The PDK used here is ASAP7 with modified .lib files: the timing, capacitance and power values were changed, while the .lef, .gds and wire RC files are unchanged. All results below are for the modified .lib, and differ from what the original PDK gives.

`src/rtl/cursor_controller.sv`:
```
// cursor_controller
//   Moves a BOX x BOX cursor square around an H_RES x V_RES visible area
//   under control of five push buttons and paints it into the pixel stream.
//   Cursor position and colour are updated only once per frame (at the
//   falling edge of vsync), so the square never tears mid-frame.
//   Holding a direction moves once, waits REPEAT_FRAMES frames, then
//   auto-repeats one STEP per frame.
//
// Ports
//   clk        pixel clock, all logic on its rising edge
//   reset      synchronous, active-low
//   video_on   high inside the visible area
//   vsync      vertical sync, active-low pulse
//   pixel_x/y  current scan position
//   B_U/D/L/R/C  debounced buttons, active-high, asynchronous to clk
//   rgb        RGB332 output, one cycle after pixel_x/pixel_y/video_on
//   box_x/y    cursor top-left corner
//   color_idx  current palette index
module cursor_controller #(
  parameter int H_RES         = 640,
  parameter int V_RES         = 480,
  parameter int BOX           = 32,
  parameter int STEP          = 8,
  parameter int REPEAT_FRAMES = 8
) (
  input  logic       clk,
  input  logic       reset,
  input  logic       video_on,
  input  logic       vsync,
  input  logic [9:0] pixel_x,
  input  logic [9:0] pixel_y,
  input  logic       B_U,
  input  logic       B_D,
  input  logic       B_L,
  input  logic       B_R,
  input  logic       B_C,
  output logic [7:0] rgb,
  output logic [9:0] box_x,
  output logic [9:0] box_y,
  output logic [2:0] color_idx
);

  typedef enum logic [1:0] {IDLE, FIRST, REPEAT} axis_state_t;

  localparam int CNT_W = $clog2(REPEAT_FRAMES + 1);
  localparam logic [CNT_W-1:0] CNT_LOAD = CNT_W'(REPEAT_FRAMES - 1);

  // Button bit order: 0=U, 1=D, 2=L, 3=R, 4=C
  logic [4:0] btn_raw, btn_meta_reg, btn_sync_reg, btn_prev_reg, btn_rise;
  logic [4:0] pend_reg;
  logic       vs_meta_reg, vs_sync_reg, vs_prev_reg, frame_tick;

  // Axis 0 = horizontal (neg=L, pos=R), axis 1 = vertical (neg=U, pos=D)
  axis_state_t       state_reg  [2];
  axis_state_t       state_next [2];
  logic [CNT_W-1:0]  cnt_reg    [2];
  logic [CNT_W-1:0]  cnt_next   [2];
  logic [9:0]        pos_reg    [2];
  logic [9:0]        pos_next   [2];
  logic signed [10:0] sum_dn    [2];
  logic signed [10:0] sum_up    [2];
  logic signed [10:0] pos_max   [2];
  logic [1:0] neg_held, pos_held, neg_pend, pos_pend, neg_act, pos_act, do_move;

  logic [2:0] color_reg;
  logic [7:0] rgb_reg;
  logic       in_x, in_y;

  assign btn_raw  = {B_C, B_R, B_L, B_D, B_U};
  assign btn_rise = btn_sync_reg & ~btn_prev_reg;

  // Falling edge of the synchronized vsync marks the start of a new frame.
  assign frame_tick = vs_prev_reg & ~vs_sync_reg;

  assign neg_held = {btn_sync_reg[0], btn_sync_reg[2]};
  assign pos_held = {btn_sync_reg[1], btn_sync_reg[3]};
  assign neg_pend = {pend_reg[0], pend_reg[2]};
  assign pos_pend = {pend_reg[1], pend_reg[3]};
  assign neg_act  = neg_held | neg_pend;
  assign pos_act  = pos_held | pos_pend;

  assign pos_max[0] = $signed(11'(H_RES - BOX));
  assign pos_max[1] = $signed(11'(V_RES - BOX));

  always_ff @(posedge clk) begin
    if (!reset) begin
      btn_meta_reg <= '0;
      btn_sync_reg <= '0;
      btn_prev_reg <= '0;
      vs_meta_reg  <= 1'b0;
      vs_sync_reg  <= 1'b0;
      vs_prev_reg  <= 1'b0;
      pend_reg     <= '0;
    end else begin
      btn_meta_reg <= btn_raw;
      btn_sync_reg <= btn_meta_reg;
      btn_prev_reg <= btn_sync_reg;
      vs_meta_reg  <= vsync;
      vs_sync_reg  <= vs_meta_reg;
      vs_prev_reg  <= vs_sync_reg;
      // Pending flags are consumed at every frame boundary; an edge that
      // coincides with the tick is covered by the held level at that tick.
      pend_reg     <= frame_tick ? '0 : (pend_reg | btn_rise);
    end
  end

  // Per-axis next-state logic; both axes evaluated identically.
  always_comb begin
    for (int a = 0; a < 2; a++) begin
      state_next[a] = state_reg[a];
      cnt_next[a]   = cnt_reg[a];
      do_move[a]    = 1'b0;
      if (frame_tick) begin
        if (neg_act[a] && pos_act[a]) begin
          state_next[a] = IDLE;
        end else begin
          case (state_reg[a])
            IDLE: begin
              if (neg_act[a] || pos_act[a]) begin
                do_move[a]    = 1'b1;
                state_next[a] = FIRST;
                cnt_next[a]   = CNT_LOAD;
              end
            end
            FIRST: begin
              if (neg_held[a] || pos_held[a]) begin
                if (cnt_reg[a] == '0) begin
                  state_next[a] = REPEAT;
                  do_move[a]    = 1'b1;
                end else begin
                  cnt_next[a] = cnt_reg[a] - 1'b1;
                end
              end else if (neg_pend[a] || pos_pend[a]) begin
                // released but re-tapped within the frame: treat as a fresh press
                do_move[a]    = 1'b1;
                cnt_next[a]   = CNT_LOAD;
              end else begin
                state_next[a] = IDLE;
              end
            end
            REPEAT: begin
              if (neg_held[a] || pos_held[a]) begin
                do_move[a] = 1'b1;
              end else if (neg_pend[a] || pos_pend[a]) begin
                do_move[a]    = 1'b1;
                state_next[a] = FIRST;
                cnt_next[a]   = CNT_LOAD;
              end else begin
                state_next[a] = IDLE;
              end
            end
            default: state_next[a] = IDLE;
          endcase
        end
      end
    end
  end

  // Saturating position update in 11-bit signed arithmetic.
  always_comb begin
    for (int a = 0; a < 2; a++) begin
      sum_dn[a]   = $signed({1'b0, pos_reg[a]}) - $signed(11'(STEP));
      sum_up[a]   = $signed({1'b0, pos_reg[a]}) + $signed(11'(STEP));
      pos_next[a] = pos_reg[a];
      if (do_move[a] && neg_act[a]) begin
        pos_next[a] = sum_dn[a][10] ? 10'd0 : sum_dn[a][9:0];
      end else if (do_move[a] && pos_act[a]) begin
        pos_next[a] = (sum_up[a] > pos_max[a]) ? pos_max[a][9:0] : sum_up[a][9:0];
      end
    end
  end

  always_ff @(posedge clk) begin
    if (!reset) begin
      for (int a = 0; a < 2; a++) begin
        state_reg[a] <= IDLE;
        cnt_reg[a]   <= '0;
      end
      pos_reg[0] <= 10'((H_RES - BOX) / 2);
      pos_reg[1] <= 10'((V_RES - BOX) / 2);
      color_reg  <= '0;
    end else begin
      for (int a = 0; a < 2; a++) begin
        state_reg[a] <= state_next[a];
        cnt_reg[a]   <= cnt_next[a];
        pos_reg[a]   <= pos_next[a];
      end
      if (frame_tick && (pend_reg[4] || btn_rise[4])) begin
        color_reg <= color_reg + 3'd1;
      end
    end
  end

  function automatic logic [7:0] palette(input logic [2:0] idx);
    case (idx)
      3'd0:    palette = 8'hE0;
      3'd1:    palette = 8'h1C;
      3'd2:    palette = 8'h03;
      3'd3:    palette = 8'hFC;
      3'd4:    palette = 8'hE3;
      3'd5:    palette = 8'h1F;
      3'd6:    palette = 8'hFF;
      default: palette = 8'h92;
    endcase
  endfunction

  assign in_x = ({1'b0, pixel_x} >= {1'b0, pos_reg[0]}) &&
                ({1'b0, pixel_x} <  ({1'b0, pos_reg[0]} + 11'(BOX)));
  assign in_y = ({1'b0, pixel_y} >= {1'b0, pos_reg[1]}) &&
                ({1'b0, pixel_y} <  ({1'b0, pos_reg[1]} + 11'(BOX)));

  always_ff @(posedge clk) begin
    if (!reset) begin
      rgb_reg <= 8'h00;
    end else begin
      rgb_reg <= (video_on && in_x && in_y) ? palette(color_reg) : 8'h00;
    end
  end

  assign rgb       = rgb_reg;
  assign box_x     = pos_reg[0];
  assign box_y     = pos_reg[1];
  assign color_idx = color_reg;

endmodule

```
`config.mk`:
```
export PLATFORM = asap7
export DESIGN_NAME = cursor_controller
export DESIGN_NICKNAME = d
export VERILOG_FILES = /design/src/rtl/cursor_controller.sv
export SDC_FILE = /design/constraint.sdc
export NUM_CORES = 1
export LEC_CHECK = 0
export BUFFER_PORTS_ARGS = -buffer_cell BUFx2_ASAP7_75t_R
export CAP_MARGIN = 15
export CORE_MARGIN = 1
export CORE_UTILIZATION = 35
export CORNER = TC
export CTS_CLUSTER_DIAMETER = 30
export DETAILED_ROUTE_END_ITERATION = 16
export GPL_TIMING_DRIVEN = 0
export SKIP_CTS_REPAIR_TIMING = 1
export SLEW_MARGIN = 20
export SYNTH_ARGS = -nofsm -noshare
export SYNTH_HDL_FRONTEND = slang
export SYNTH_SLANG_ARGS = --single-unit
export TC_NLDM_LIB_FILES = /design/modified/asap7sc7p5t_AO_RVT_TT_nldm_211120.lib /design/modified/asap7sc7p5t_INVBUF_RVT_TT_nldm_220122.lib /design/modified/asap7sc7p5t_OA_RVT_TT_nldm_211120.lib /design/modified/asap7sc7p5t_SIMPLE_RVT_TT_nldm_211120.lib /design/modified/asap7sc7p5t_SEQ_RVT_TT_nldm_220123.lib
export TNS_END_PERCENT = 1
```
`constraint.sdc`:
```
# times in ps, capacitances in fF
create_clock -name clk -period 990 [get_ports clk]
set_input_delay 99 -clock clk [delete_from_list [all_inputs] [get_ports clk]]
set_output_delay 99 -clock clk [all_outputs]
set_load 5 [all_outputs]
```
`asap7_excerpts/config.mk`:
```
# Excerpt of asap7/config.mk
# The design's config.mk overrides what is set with ?=.
export DONT_USE_CELLS          = *x1p*_ASAP7* *xp*_ASAP7*
export DONT_USE_CELLS          += SDF* ICG*
export IO_PLACER_H             ?= M4
export IO_PLACER_V             ?= M5
export PLACE_DENSITY ?= 0.60
export MIN_ROUTING_LAYER       ?= M2
export MIN_CLK_ROUTING_LAYER   ?= M4
export MAX_ROUTING_LAYER       ?= M7
```
`asap7_excerpts/tech.lef`:
```
# Excerpt of asap7/lef/asap7_tech_1x_201209.lef
LAYER M2
  TYPE ROUTING ;
  DIRECTION HORIZONTAL ;
  WIDTH 0.018 ;
  PITCH 0.045 0.036 ;
END M2
LAYER M3
  TYPE ROUTING ;
  DIRECTION VERTICAL ;
  PITCH 0.036 ;
  WIDTH 0.018 ;
END M3
LAYER M4
  TYPE ROUTING ;
  DIRECTION HORIZONTAL ;
  PITCH 0.048 ;
  WIDTH 0.024 ;
END M4
LAYER M5
  TYPE ROUTING ;
  DIRECTION VERTICAL ;
  PITCH 0.048 ;
  WIDTH 0.024 ;
END M5
LAYER M6
  TYPE ROUTING ;
  DIRECTION HORIZONTAL ;
  PITCH 0.064 ;
  WIDTH 0.032 ;
END M6
LAYER M7
  TYPE ROUTING ;
  DIRECTION VERTICAL ;
  PITCH 0.064 ;
  WIDTH 0.032 ;
  TYPE ROUTING ;
  DIRECTION VERTICAL ;
END M7
# Excerpt of asap7/lef/asap7sc7p5t_28_R_1x_220121a.lef
SITE asap7sc7p5t
  CLASS CORE ;
  SIZE 0.054 BY 0.270 ;
END asap7sc7p5t
```
`asap7_excerpts/setRC.tcl`:
```
# Excerpt of asap7/setRC.tcl
# kohm/um and fF/um, for estimates until the routed wires are extracted.
set_layer_rc -layer M2 -resistance 4.62311E-02 -capacitance 1.84542E-01
set_layer_rc -layer M3 -resistance 3.63251E-02 -capacitance 1.53955E-01
set_layer_rc -layer M4 -resistance 2.03083E-02 -capacitance 1.89434E-01
set_layer_rc -layer M5 -resistance 1.93005E-02 -capacitance 1.71593E-01
set_layer_rc -layer M6 -resistance 1.18619E-02 -capacitance 1.76146E-01
set_layer_rc -layer M7 -resistance 1.25311E-02 -capacitance 1.47030E-01
set_wire_rc -signal -resistance 3.23151E-02 -capacitance 1.73323E-01
set_wire_rc -clock -resistance 5.13971E-02 -capacitance 1.44549E-01
```
`asap7_excerpts/modified/cells.lib`:
```
/* modified .lib (not the original values) */
/* An excerpt, not the whole library; the values are the modified ones that the flow read. Cells:
   for some kinds of gate, the type with the most instances after synthesis. It also covers part of
   the worst setup path after layout. Delay tables are given for some arcs of that path, cut to the
   rows and columns near its slews and loads. Where several tables fit an arc's edges, the slowest
   sets its delay; tables that set no delay on this path are left out. Further tables are examples,
   with their first few index points only. Units and nominal conditions, the same in each file, are
   given once. Everything else is left out. */
/* /design/modified/asap7sc7p5t_AO_RVT_TT_nldm_211120.lib (modified) */
library (asap7sc7p5t_AO_RVT_TT_nldm_211120) {
  delay_model : table_lookup;
  capacitive_load_unit (1,ff);
  leakage_power_unit : "1pW";
  time_unit : "1ps";
  voltage_unit : "1V";
  nom_voltage : 0.7;
  lu_table_template (delay_template_7x7_x1) {
    variable_1 : input_net_transition;
    variable_2 : total_output_net_capacitance;
  }
  power_lut_template (power_template_7x7_x1) {
    variable_1 : input_transition_time;
    variable_2 : total_output_net_capacitance;
  }
  cell (AO21x1_ASAP7_75t_R) {
    area : 0.08748;
    leakage_power () {
      value : 57.0265;
    }
    pin (Y) {
      direction : output;
      function : "(A1 * A2) + (B)";
      internal_power () {
        related_pin : "B";
        when : "(!A1 * !A2)";
        rise_power (power_template_7x7_x1) {
          index_1 ("5, 10, 20");
          index_2 ("0.72, 1.44, 2.88");
          values ( \
            "0.111179, 0.115639, 0.11929", \
            "0.106603, 0.110811, 0.114596", \
            "0.10212, 0.105666, 0.110442" \
          );
        }
      }
    }
    pin (A1) {
      direction : input;
      capacitance : 0.561585;
    }
    pin (A2) {
      direction : input;
      capacitance : 0.57572;
    }
    pin (B) {
      direction : input;
      capacitance : 0.576444;
    }
  }
  cell (AO21x2_ASAP7_75t_R) {
    area : 0.10206;
    pin (Y) {
      direction : output;
      function : "(A1 * A2) + (B)";
      timing () {
        related_pin : "A1";
        timing_sense : positive_unate;
        timing_type : combinational;
        cell_fall (delay_template_7x7_x1) {
          index_1 ("20, 40, 80, 160");
          index_2 ("2.88, 5.76");
          values ( \
            "53.5509, 63.0453", \
            "63.789, 73.2866", \
            "79.6209, 89.4439", \
            "101.428, 111.413" \
          );
        }
      }
    }
    pin (A1) {
      direction : input;
      capacitance : 0.561902;
    }
    pin (A2) {
      direction : input;
      capacitance : 0.577518;
    }
    pin (B) {
      direction : input;
      capacitance : 0.57817;
    }
  }
  cell (AO32x1_ASAP7_75t_R) {
    area : 0.11664;
    pin (Y) {
      direction : output;
      function : "(A1 * A2 * A3) + (B1 * B2)";
      timing () {
        related_pin : "B2";
        timing_sense : positive_unate;
        timing_type : combinational;
        when : "(A1 * A2 * !A3 * B1)";
        cell_rise (delay_template_7x7_x1) {
          index_1 ("10, 20, 40, 80");
          index_2 ("0.72, 1.44");
          values ( \
            "39.3012, 45.8235", \
            "43.0237, 49.5379", \
            "49.5569, 56.1738", \
            "59.4346, 66.2924" \
          );
        }
      }
    }
    pin (A1) {
      direction : input;
      capacitance : 0.507423;
    }
    pin (A2) {
      direction : input;
      capacitance : 0.421041;
    }
    pin (A3) {
      direction : input;
      capacitance : 0.46998;
    }
    pin (B1) {
      direction : input;
      capacitance : 0.447482;
    }
    pin (B2) {
      direction : input;
      capacitance : 0.405144;
    }
  }
}
/* /design/modified/asap7sc7p5t_INVBUF_RVT_TT_nldm_220122.lib (modified) */
library (asap7sc7p5t_INVBUF_RVT_TT_nldm_211120) {
  lu_table_template (delay_template_7x7_x1) {
    variable_1 : input_net_transition;
    variable_2 : total_output_net_capacitance;
  }
  power_lut_template (power_template_7x7_x1) {
    variable_1 : input_transition_time;
    variable_2 : total_output_net_capacitance;
  }
  cell (BUFx2_ASAP7_75t_R) {
    area : 0.0729;
    leakage_power () {
      value : 79.1271;
    }
    pin (Y) {
      direction : output;
      function : "A";
      internal_power () {
        related_pin : "A";
        rise_power (power_template_7x7_x1) {
          index_1 ("5, 10, 20");
          index_2 ("1.44, 2.88, 5.76");
          values ( \
            "0.149462, 0.156609, 0.163064", \
            "0.146327, 0.152881, 0.16019", \
            "0.139802, 0.143986, 0.148679" \
          );
        }
      }
    }
    pin (A) {
      direction : input;
      capacitance : 0.470166;
    }
  }
  cell (BUFx3_ASAP7_75t_R) {
    area : 0.08748;
    pin (Y) {
      direction : output;
      function : "A";
      timing () {
        related_pin : "A";
        timing_sense : positive_unate;
        timing_type : combinational;
        cell_fall (delay_template_7x7_x1) {
          index_1 ("5, 10, 20");
          index_2 ("5.76, 11.52");
          values ( \
            "26.4717, 34.2522", \
            "28.4586, 36.2656", \
            "32.7282, 40.337" \
          );
        }
      }
    }
    pin (A) {
      direction : input;
      capacitance : 0.554039;
    }
  }
  cell (INVx1_ASAP7_75t_R) {
    area : 0.04374;
    leakage_power () {
      value : 25.5794;
    }
    pin (Y) {
      direction : output;
      function : "!A";
      timing () {
        related_pin : "A";
        timing_sense : negative_unate;
        timing_type : combinational;
        cell_rise (delay_template_7x7_x1) {
          index_1 ("5, 10, 20");
          index_2 ("0.72, 1.44, 2.88");
          values ( \
            "12.0184, 17.1238, 27.1014", \
            "15.1369, 20.2117, 30.1244", \
            "20.1722, 26.5674, 36.8264" \
          );
        }
      }
    }
    pin (A) {
      direction : input;
      capacitance : 0.51454;
    }
  }
}
/* /design/modified/asap7sc7p5t_OA_RVT_TT_nldm_211120.lib (modified) */
library (asap7sc7p5t_OA_RVT_TT_nldm_211120) {
  lu_table_template (delay_template_7x7_x1) {
    variable_1 : input_net_transition;
    variable_2 : total_output_net_capacitance;
  }
  cell (OA21x2_ASAP7_75t_R) {
    area : 0.10206;
    leakage_power () {
      value : 80.0199;
    }
    pin (Y) {
      direction : output;
      function : "(A1 * B) + (A2 * B)";
      timing () {
        related_pin : "A1";
        timing_sense : positive_unate;
        timing_type : combinational;
        cell_rise (delay_template_7x7_x1) {
          index_1 ("5, 10, 20");
          index_2 ("1.44, 2.88, 5.76");
          values ( \
            "22.7177, 26.6897, 33.5838", \
            "24.3557, 28.3251, 35.2106", \
            "27.921, 31.8301, 38.7277" \
          );
        }
      }
    }
    pin (A1) {
      direction : input;
      capacitance : 0.493669;
    }
    pin (A2) {
      direction : input;
      capacitance : 0.520553;
    }
    pin (B) {
      direction : input;
      capacitance : 0.509662;
    }
  }
}
/* /design/modified/asap7sc7p5t_SIMPLE_RVT_TT_nldm_211120.lib (modified) */
library (asap7sc7p5t_SIMPLE_RVT_TT_nldm_211120) {
  lu_table_template (delay_template_7x7_x1) {
    variable_1 : input_net_transition;
    variable_2 : total_output_net_capacitance;
  }
  cell (AND2x2_ASAP7_75t_R) {
    area : 0.08748;
    leakage_power () {
      value : 53.923;
    }
    pin (Y) {
      direction : output;
      function : "(A * B)";
      timing () {
        related_pin : "A";
        timing_sense : positive_unate;
        timing_type : combinational;
        cell_fall (delay_template_7x7_x1) {
          index_1 ("10, 20, 40, 80");
          index_2 ("2.88, 5.76");
          values ( \
            "23.4565, 28.3835", \
            "26.8196, 31.78", \
            "33.146, 38.1552", \
            "42.7205, 47.9758" \
          );
        }
      }
    }
    pin (A) {
      direction : input;
      capacitance : 0.352828;
    }
    pin (B) {
      direction : input;
      capacitance : 0.384215;
    }
  }
  cell (MAJx2_ASAP7_75t_R) {
    area : 0.13122;
    leakage_power () {
      value : 104.22;
    }
    pin (Y) {
      direction : output;
      function : "(A * B) + (A * C) + (B * C)";
      timing () {
        related_pin : "A";
        timing_sense : positive_unate;
        timing_type : combinational;
        cell_rise (delay_template_7x7_x1) {
          index_1 ("5, 10, 20");
          index_2 ("1.44, 2.88, 5.76");
          values ( \
            "30.093, 35.4329, 44.4996", \
            "32.1414, 37.4707, 46.537", \
            "36.6333, 41.9418, 51.007" \
          );
        }
      }
    }
    pin (A) {
      direction : input;
      capacitance : 0.561761;
    }
    pin (B) {
      direction : input;
      capacitance : 1.06005;
    }
    pin (C) {
      direction : input;
      capacitance : 0.901469;
    }
  }
  cell (NAND2x1_ASAP7_75t_R) {
    area : 0.08748;
    leakage_power () {
      value : 65.6896;
    }
    pin (Y) {
      direction : output;
      function : "(!A) + (!B)";
      timing () {
        related_pin : "A";
        timing_sense : negative_unate;
        timing_type : combinational;
        cell_rise (delay_template_7x7_x1) {
          index_1 ("5, 10, 20");
          index_2 ("0.72, 1.44");
          values ( \
            "10.896, 14.0084", \
            "12.6971, 15.9117", \
            "16.5382, 19.6922" \
          );
        }
      }
    }
    pin (A) {
      direction : input;
      capacitance : 0.841656;
    }
    pin (B) {
      direction : input;
      capacitance : 0.841781;
    }
  }
  cell (NOR2x1_ASAP7_75t_R) {
    area : 0.08748;
    leakage_power () {
      value : 58.2646;
    }
    pin (Y) {
      direction : output;
      function : "(!A * !B)";
    }
    pin (A) {
      direction : input;
      capacitance : 1.04141;
    }
    pin (B) {
      direction : input;
      capacitance : 1.05787;
    }
  }
  cell (NOR2x2_ASAP7_75t_R) {
    area : 0.1458;
    pin (Y) {
      direction : output;
      function : "(!A * !B)";
      timing () {
        related_pin : "B";
        timing_sense : negative_unate;
        timing_type : combinational;
        cell_rise (delay_template_7x7_x1) {
          index_1 ("10, 20, 40");
          index_2 ("2.88, 5.76");
          values ( \
            "16.0918, 23.312", \
            "20.0125, 27.2346", \
            "25.6196, 34.9363" \
          );
        }
      }
    }
    pin (A) {
      direction : input;
      capacitance : 2.00802;
    }
    pin (B) {
      direction : input;
      capacitance : 2.13286;
    }
  }
  cell (OR3x1_ASAP7_75t_R) {
    area : 0.08748;
    leakage_power () {
      value : 57.2962;
    }
    pin (Y) {
      direction : output;
      function : "(A) + (B) + (C)";
    }
    pin (A) {
      direction : input;
      capacitance : 0.532358;
    }
    pin (B) {
      direction : input;
      capacitance : 0.497756;
    }
    pin (C) {
      direction : input;
      capacitance : 0.498013;
    }
  }
  cell (OR5x1_ASAP7_75t_R) {
    area : 0.11664;
    pin (Y) {
      direction : output;
      function : "(A) + (B) + (C) + (D) + (E)";
      timing () {
        related_pin : "D";
        timing_sense : positive_unate;
        timing_type : combinational;
        cell_fall (delay_template_7x7_x1) {
          index_1 ("10, 20");
          index_2 ("2.88, 5.76");
          values ( \
            "78.368, 94.5192", \
            "81.126, 97.2529" \
          );
        }
      }
    }
    pin (A) {
      direction : input;
      capacitance : 0.464995;
    }
    pin (B) {
      direction : input;
      capacitance : 0.4227;
    }
    pin (C) {
      direction : input;
      capacitance : 0.421205;
    }
    pin (D) {
      direction : input;
      capacitance : 0.421772;
    }
    pin (E) {
      direction : input;
      capacitance : 0.45535;
    }
  }
  cell (TIELOx1_ASAP7_75t_R) {
    area : 0.04374;
    leakage_power () {
      value : 0.64568;
    }
    pin (L) {
      direction : output;
      function : "0";
    }
  }
  cell (XNOR2x2_ASAP7_75t_R) {
    area : 0.16038;
    leakage_power () {
      value : 92.2494;
    }
    pin (Y) {
      direction : output;
      function : "(A * B) + (!A * !B)";
      timing () {
        related_pin : "A";
        timing_sense : positive_unate;
        timing_type : combinational;
        when : "B";
        cell_rise (delay_template_7x7_x1) {
          index_1 ("5, 10, 20");
          index_2 ("1.44, 2.88");
          values ( \
            "31.7286, 37.0833", \
            "33.4015, 38.7555", \
            "36.6589, 41.9951" \
          );
        }
      }
    }
    pin (A) {
      direction : input;
      capacitance : 0.836483;
    }
    pin (B) {
      direction : input;
      capacitance : 0.808699;
    }
  }
}
/* /design/modified/asap7sc7p5t_SEQ_RVT_TT_nldm_220123.lib (modified) */
library (asap7sc7p5t_SEQ_RVT_TT_nldm_220123) {
  lu_table_template (delay_template_7x7) {
    variable_1 : input_net_transition;
    variable_2 : total_output_net_capacitance;
  }
  power_lut_template (passive_power_template_7x1) {
    variable_1 : input_transition_time;
  }
  cell (DFFHQNx1_ASAP7_75t_R) {
    area : 0.2916;
    leakage_power () {
      value : 151.626;
    }
    pin (QN) {
      direction : output;
      function : "IQN";
      timing () {
        related_pin : "CLK";
        timing_sense : non_unate;
        timing_type : rising_edge;
        cell_fall (delay_template_7x7) {
          index_1 ("10, 20, 40, 80");
          index_2 ("0.72, 1.44");
          values ( \
            "43.8358, 48.7008", \
            "46.8782, 51.7446", \
            "52.1212, 56.9801", \
            "59.2895, 64.175" \
          );
        }
      }
    }
    pin (CLK) {
      direction : input;
      capacitance : 0.408273;
      internal_power () {
        when : "(!D * !QN)";
        fall_power (passive_power_template_7x1) {
          index_1 ("5, 10");
          values ( \
            "0.550884, 0.547589" \
          );
        }
      }
    }
    pin (D) {
      direction : input;
      capacitance : 0.480587;
    }
    ff (IQN,IQNN) {
      clocked_on : "CLK";
      next_state : "!D";
    }
  }
}
```
Results with the modified .lib:
* The excerpt's cells in the synthesized netlist *
cells by type
  library cell                   count  area of all instances (um2)
  DFFHQNx1                       58     16.913
  BUFx2                          50     3.645
  INVx1                          45     1.968
  AO21x1                         34     2.974
  AND2x2                         30     2.624
  OR3x1                          28     2.449
  NAND2x1                        27     2.362
  NOR2x1                         19     1.662
  OA21x2                         18     1.837
  AO32x1                         9      1.050
  MAJx2                          6      0.787
  XNOR2x2                        5      0.802
  OR5x1                          5      0.583
  NOR2x2                         2      0.292
  AO21x2                         1      0.102
  BUFx3                          1      0.087
  TIELOx1                        1      0.044
  types not in the excerpt (24)  142    16.475
  all cells                      481    56.658

* Slew, load and delay along the final worst setup path *
Loads are pin plus wire capacitance. Wire resistance can move a delay away from a plain table lookup.

launch
  path kind = flip-flop to flip-flop
  launch clock arrival = 70.6 ps

arc by arc
  library cell  pins     transitions  wire delay to the input (ps)  slew at the input (ps)  fanout  load (fF)  arc delay (ps)
  DFFHQNx1      CLK->QN  rise->fall   0.0                           22.0                    1       0.59       46.5
  BUFx3         A->Y     fall->fall   0.0                           16.0                    9       6.60       31.8
  AND2x2        A->Y     fall->fall   0.5                           23.6                    5       3.28       28.5
  OR5x1         D->Y     fall->fall   0.2                           15.9                    4       3.19       81.5
  AO21x2        A1->Y    fall->fall   0.5                           47.2                    4       4.80       72.7
  NOR2x2        B->Y     fall->rise   0.7                           39.9                    6       4.12       29.2
  AO32x1        B2->Y    rise->rise   0.5                           38.1                    1       0.68       48.6
  AO221x2       B1->Y    rise->rise   0.1                           22.8                    1       0.58       51.4

at the end point
  arrival time = 463.3 ps
  data required time = 1,049.1 ps
  setup slack = 585.7 ps

Results with the modified .lib:
==> flow_summary.ini <==
[outcome]
outcome = complete, no violations

[clock_network]
clock_latency_ps = 72
clkTransAtPathRegs_ps = 22
clockBufferDepth = 2
cts_sinks = 58
cts_buffers = 9
cts_tree = built
cts_max_level = 3
root_buffer = BUFx4

[placed_design]
placed_cells = 625
hpwl_um = 842
portBuffers = 47
gp_congestion = 0.5705

[timing]
finalCritPeriodShare_pct = 40.83
rsz0062_at_grt = no
slew_violations = 0
setup_tns_ps = 0
final-setup-viol-count = 0
relSlewSlack_pct = 68.57
max_clock_freq_mhz = 2474
finalHoldViolCount = 0
tightest_slew_ps = 100.6
period_needed_ps = 404.3
finClkSkew_ps = 4.306

[critical_path]
worstSetupStartpointType = flop
path_class = flop to flop
arrival_ps = 463
cp-startpoint = btn_sync_reg[0]
cp_slowest_stage_delay_ps = 81
cpMaxStageDelayCell = OR5x1
end_kind = flop
reg2reg_from = btn_sync_reg[0]
cp_top_family = compound AO/OA/AOI/OAI gates
r2r-end = pos_reg[0][16]
reg2reg_depth = 7
r2r_slack_ps = 586
worst_ep_required_time_ps = 1049
critPathBufInv = 1
cp.depth = 7
crit_fanout = 9
crit_path_end = pos_reg[0][16]
worstPathCellList = BUFx3 -> AND2x2 -> OR5x1 -> AO21x2 -> NOR2x2 -> AO32x1 -> AO221x2

[floorplanning]
rows = 46
ios = 60
core_um2 = 157.6
start_util_pct = 35.95
dieArea_um2 = 216.8
dieWidth_um = 14.72
die_height_um = 14.72

[cells_and_area]
nets = 573
nFillCells = 805
synthToLayoutAreaGrowth_pct = 14.59
final_cells = 641
largest_reg_flops = 14
drive_gt1_share_pct = 39.71
diodes = 0

[grt]
grt_use_total_pct = 6.413
grt_pass1_vias = 4044
gr-total-overflow = 0
grt_first_pass_wirelength_um = 1796
grt_max_degree = 11

[power_and_ir_drop]
power.leakage_nw = 34.52
power-per-cell-area_nw_per_um2 = 2258
ir_worst_vdd_mv = 0.6470

[drt]
vias = 4338
via_per_inst = 6.768
drc = 0
drt_iter0_drc = 146
drtPass1Iterations = 4
finalWirelength_um = 1094
wire_per_inst_um = 1.707
ant_nets = 0

[synth]
synth-seq-cells = 58
yosysWarnings = 1
synthesis.instances = 481
synth_cell_types = 41
yosysSeqAreaShare_pct = 29.85
syn_area_um2 = 56.66
avgSynthCellArea_um2 = 0.1178

[flow_run]
maxCapViolations = 0

[min_path]
hp-class = flop to flop
layer usage:
| metal | wire, um | GRT usage [%] | share of wire, % |
|---|---|---|---|
| M5 | 31 | 2.297 | 2.8 |
| M3 | 515 | 12.39 | 47 |
| M4 | 95 | 2.242 | 8.7 |
| M7 | 0 | 0 | 0 |
| M2 | 450 | 14.40 | 41 |
| M6 | 0 | 0 | 0 |
cells in the final DEF, fill, tap and decap left out, types with 2 or more instances in the layout:
| cell type | instances |
|---|---|
| DFFHQNx1 | 58 |
| OAI22x1 | 2 |
| XNOR2x2 | 5 |
| MAJx2 | 6 |
| AND3x1 | 29 |
| NAND3x1 | 2 |
| AO221x1 | 6 |
| TIELOx1 | 6 |
| OR4x1 | 7 |
| AOI22x1 | 2 |
| BUFx2 | 99 |
| INVx1 | 45 |
| AND5x1 | 3 |
| OR3x1 | 28 |
| AND4x1 | 18 |
| NAND2x1 | 27 |
| OR5x1 | 5 |
| AOI221x1 | 2 |
| OAI21x1 | 12 |
| XOR2x2 | 3 |
| OR2x2 | 11 |
| AO22x1 | 3 |
| AO21x1 | 34 |
| AO32x1 | 9 |
| AOI21x1 | 12 |
| OA21x2 | 18 |
| OA22x2 | 5 |
| OA211x2 | 17 |
| NOR2x1 | 19 |
| NOR2x2 | 2 |
| BUFx4 | 9 |
| AND2x2 | 30 |
worst min path at each step:
stage,startpoint,endpoint,slack [ps],cells after the start
3_5_place_dp,btn_meta_reg[1],btn_sync_reg[1],49,1
2_1_floorplan,btn_meta_reg[0],btn_sync_reg[0],49,1
5_1_grt,B_D,btn_meta_reg[1],40,2
4_1_cts,B_D,btn_meta_reg[1],42,2
3_3_place_gp,btn_meta_reg[3],btn_sync_reg[3],49,1
6_report,btn_meta_reg[3],btn_sync_reg[3],46,1
metrics by stage:
step / setup slack, ps / power [W] / cell area, um2 / hold slack (ps) / utilization [%]
after floorplan: 615.1 / 0.00009245 / 56.88 / 49.16 / -
after global placement: 574.0 / 0.00009687 / 62.99 / 49.26 / 39.96
after detailed placement: 572.3 / 0.00009707 / 62.99 / 49.46 / 39.96
after CTS: 585.9 / 0.0001480 / 64.92 / 42.42 / 41.19
after global routing: 570.7 / 0.0001515 / 64.92 / 40.03 / 41.19
final: 585.7 / 0.0001466 / 64.92 / 46.11 / 41.19
cells in the mapped netlist:
cell / instances / area share (%)
AO221x1: 6 / 1.5
OA21x2: 18 / 3.2
DFFHQNx1: 58 / 30
AO221x2: 1 / 0.28
AO22x1: 3 / 0.69
AOI221x1: 2 / 0.72
NAND2x1: 27 / 4.2
AO21x1: 34 / 5.2
XOR2x2: 3 / 0.85
AND3x1: 29 / 4.5
BUFx3: 1 / 0.15
MAJx2: 6 / 1.4
OR5x1: 5 / 1.0
AO21x2: 1 / 0.18
AOI21x1: 12 / 2.5
NAND3x1: 2 / 0.57
OA211x2: 17 / 3.5
OA22x2: 5 / 1.3
NOR2x1: 19 / 2.9
AND2x2: 30 / 4.6
BUFx2: 50 / 6.4
AND4x1: 18 / 3.2
BUFx6f: 1 / 0.26
AND5x1: 3 / 0.62
BUFx4f: 1 / 0.21
TIELOx1: 1 / 0.077
AO211x2: 1 / 0.41
OR3x1: 28 / 4.3
INVx1: 45 / 3.5
NOR3x2: 1 / 0.51
XNOR2x2: 5 / 1.4
OAI22x1: 2 / 0.51
NOR2x2: 2 / 0.51
OR2x2: 11 / 1.7
OA31x2: 1 / 0.39
OR4x1: 7 / 1.3
AO32x1: 9 / 1.9
NOR3x1: 1 / 0.28
AOI22x1: 2 / 0.51
OAI21x1: 12 / 2.5
XNOR2x1: 1 / 0.31
worst register-to-register path: stages, from the launching register on:
cell,delay (ps)
DFFHQNx1,47
BUFx3,32
AND2x2,29
OR5x1,82
AO21x2,73
NOR2x2,30
AO32x1,49
AO221x2,51
kinds of logic (layout without fill, tap and decap cells):
family	after synthesis	count (layout)	synth area share, %
simple gates	183	183	30.26
xor+xnor	9	9	2.573
flops	58	58	29.85
other cells	1	6	0.07720
buf+inv	98	161	10.52
compound gates	126	126	25.32
fa+ha+maj	6	6	1.390
where the power goes:
part           internal [W]  switching, W   total, W
logic             0.0000115     0.0000131  0.0000247
registers         0.0000683    0.00000131  0.0000696
clock network     0.0000286     0.0000237  0.0000523
total              0.000108     0.0000381   0.000147
layout make-up:
cell class	instances	area [um2]	area share [%]
sequential	58	16.91	26.05
clock inverter	2	0.1750	0.2695
tie	6	0.2624	0.4042
tap	92	2.683	4.132
multi-input combinational	324	33.74	51.96
clock buffer	14	1.764	2.717
inverter	45	1.968	3.032
timing repair buffer	47	3.426	5.277
buffer	53	3.995	6.153
(Power assumes the default switching activity.)
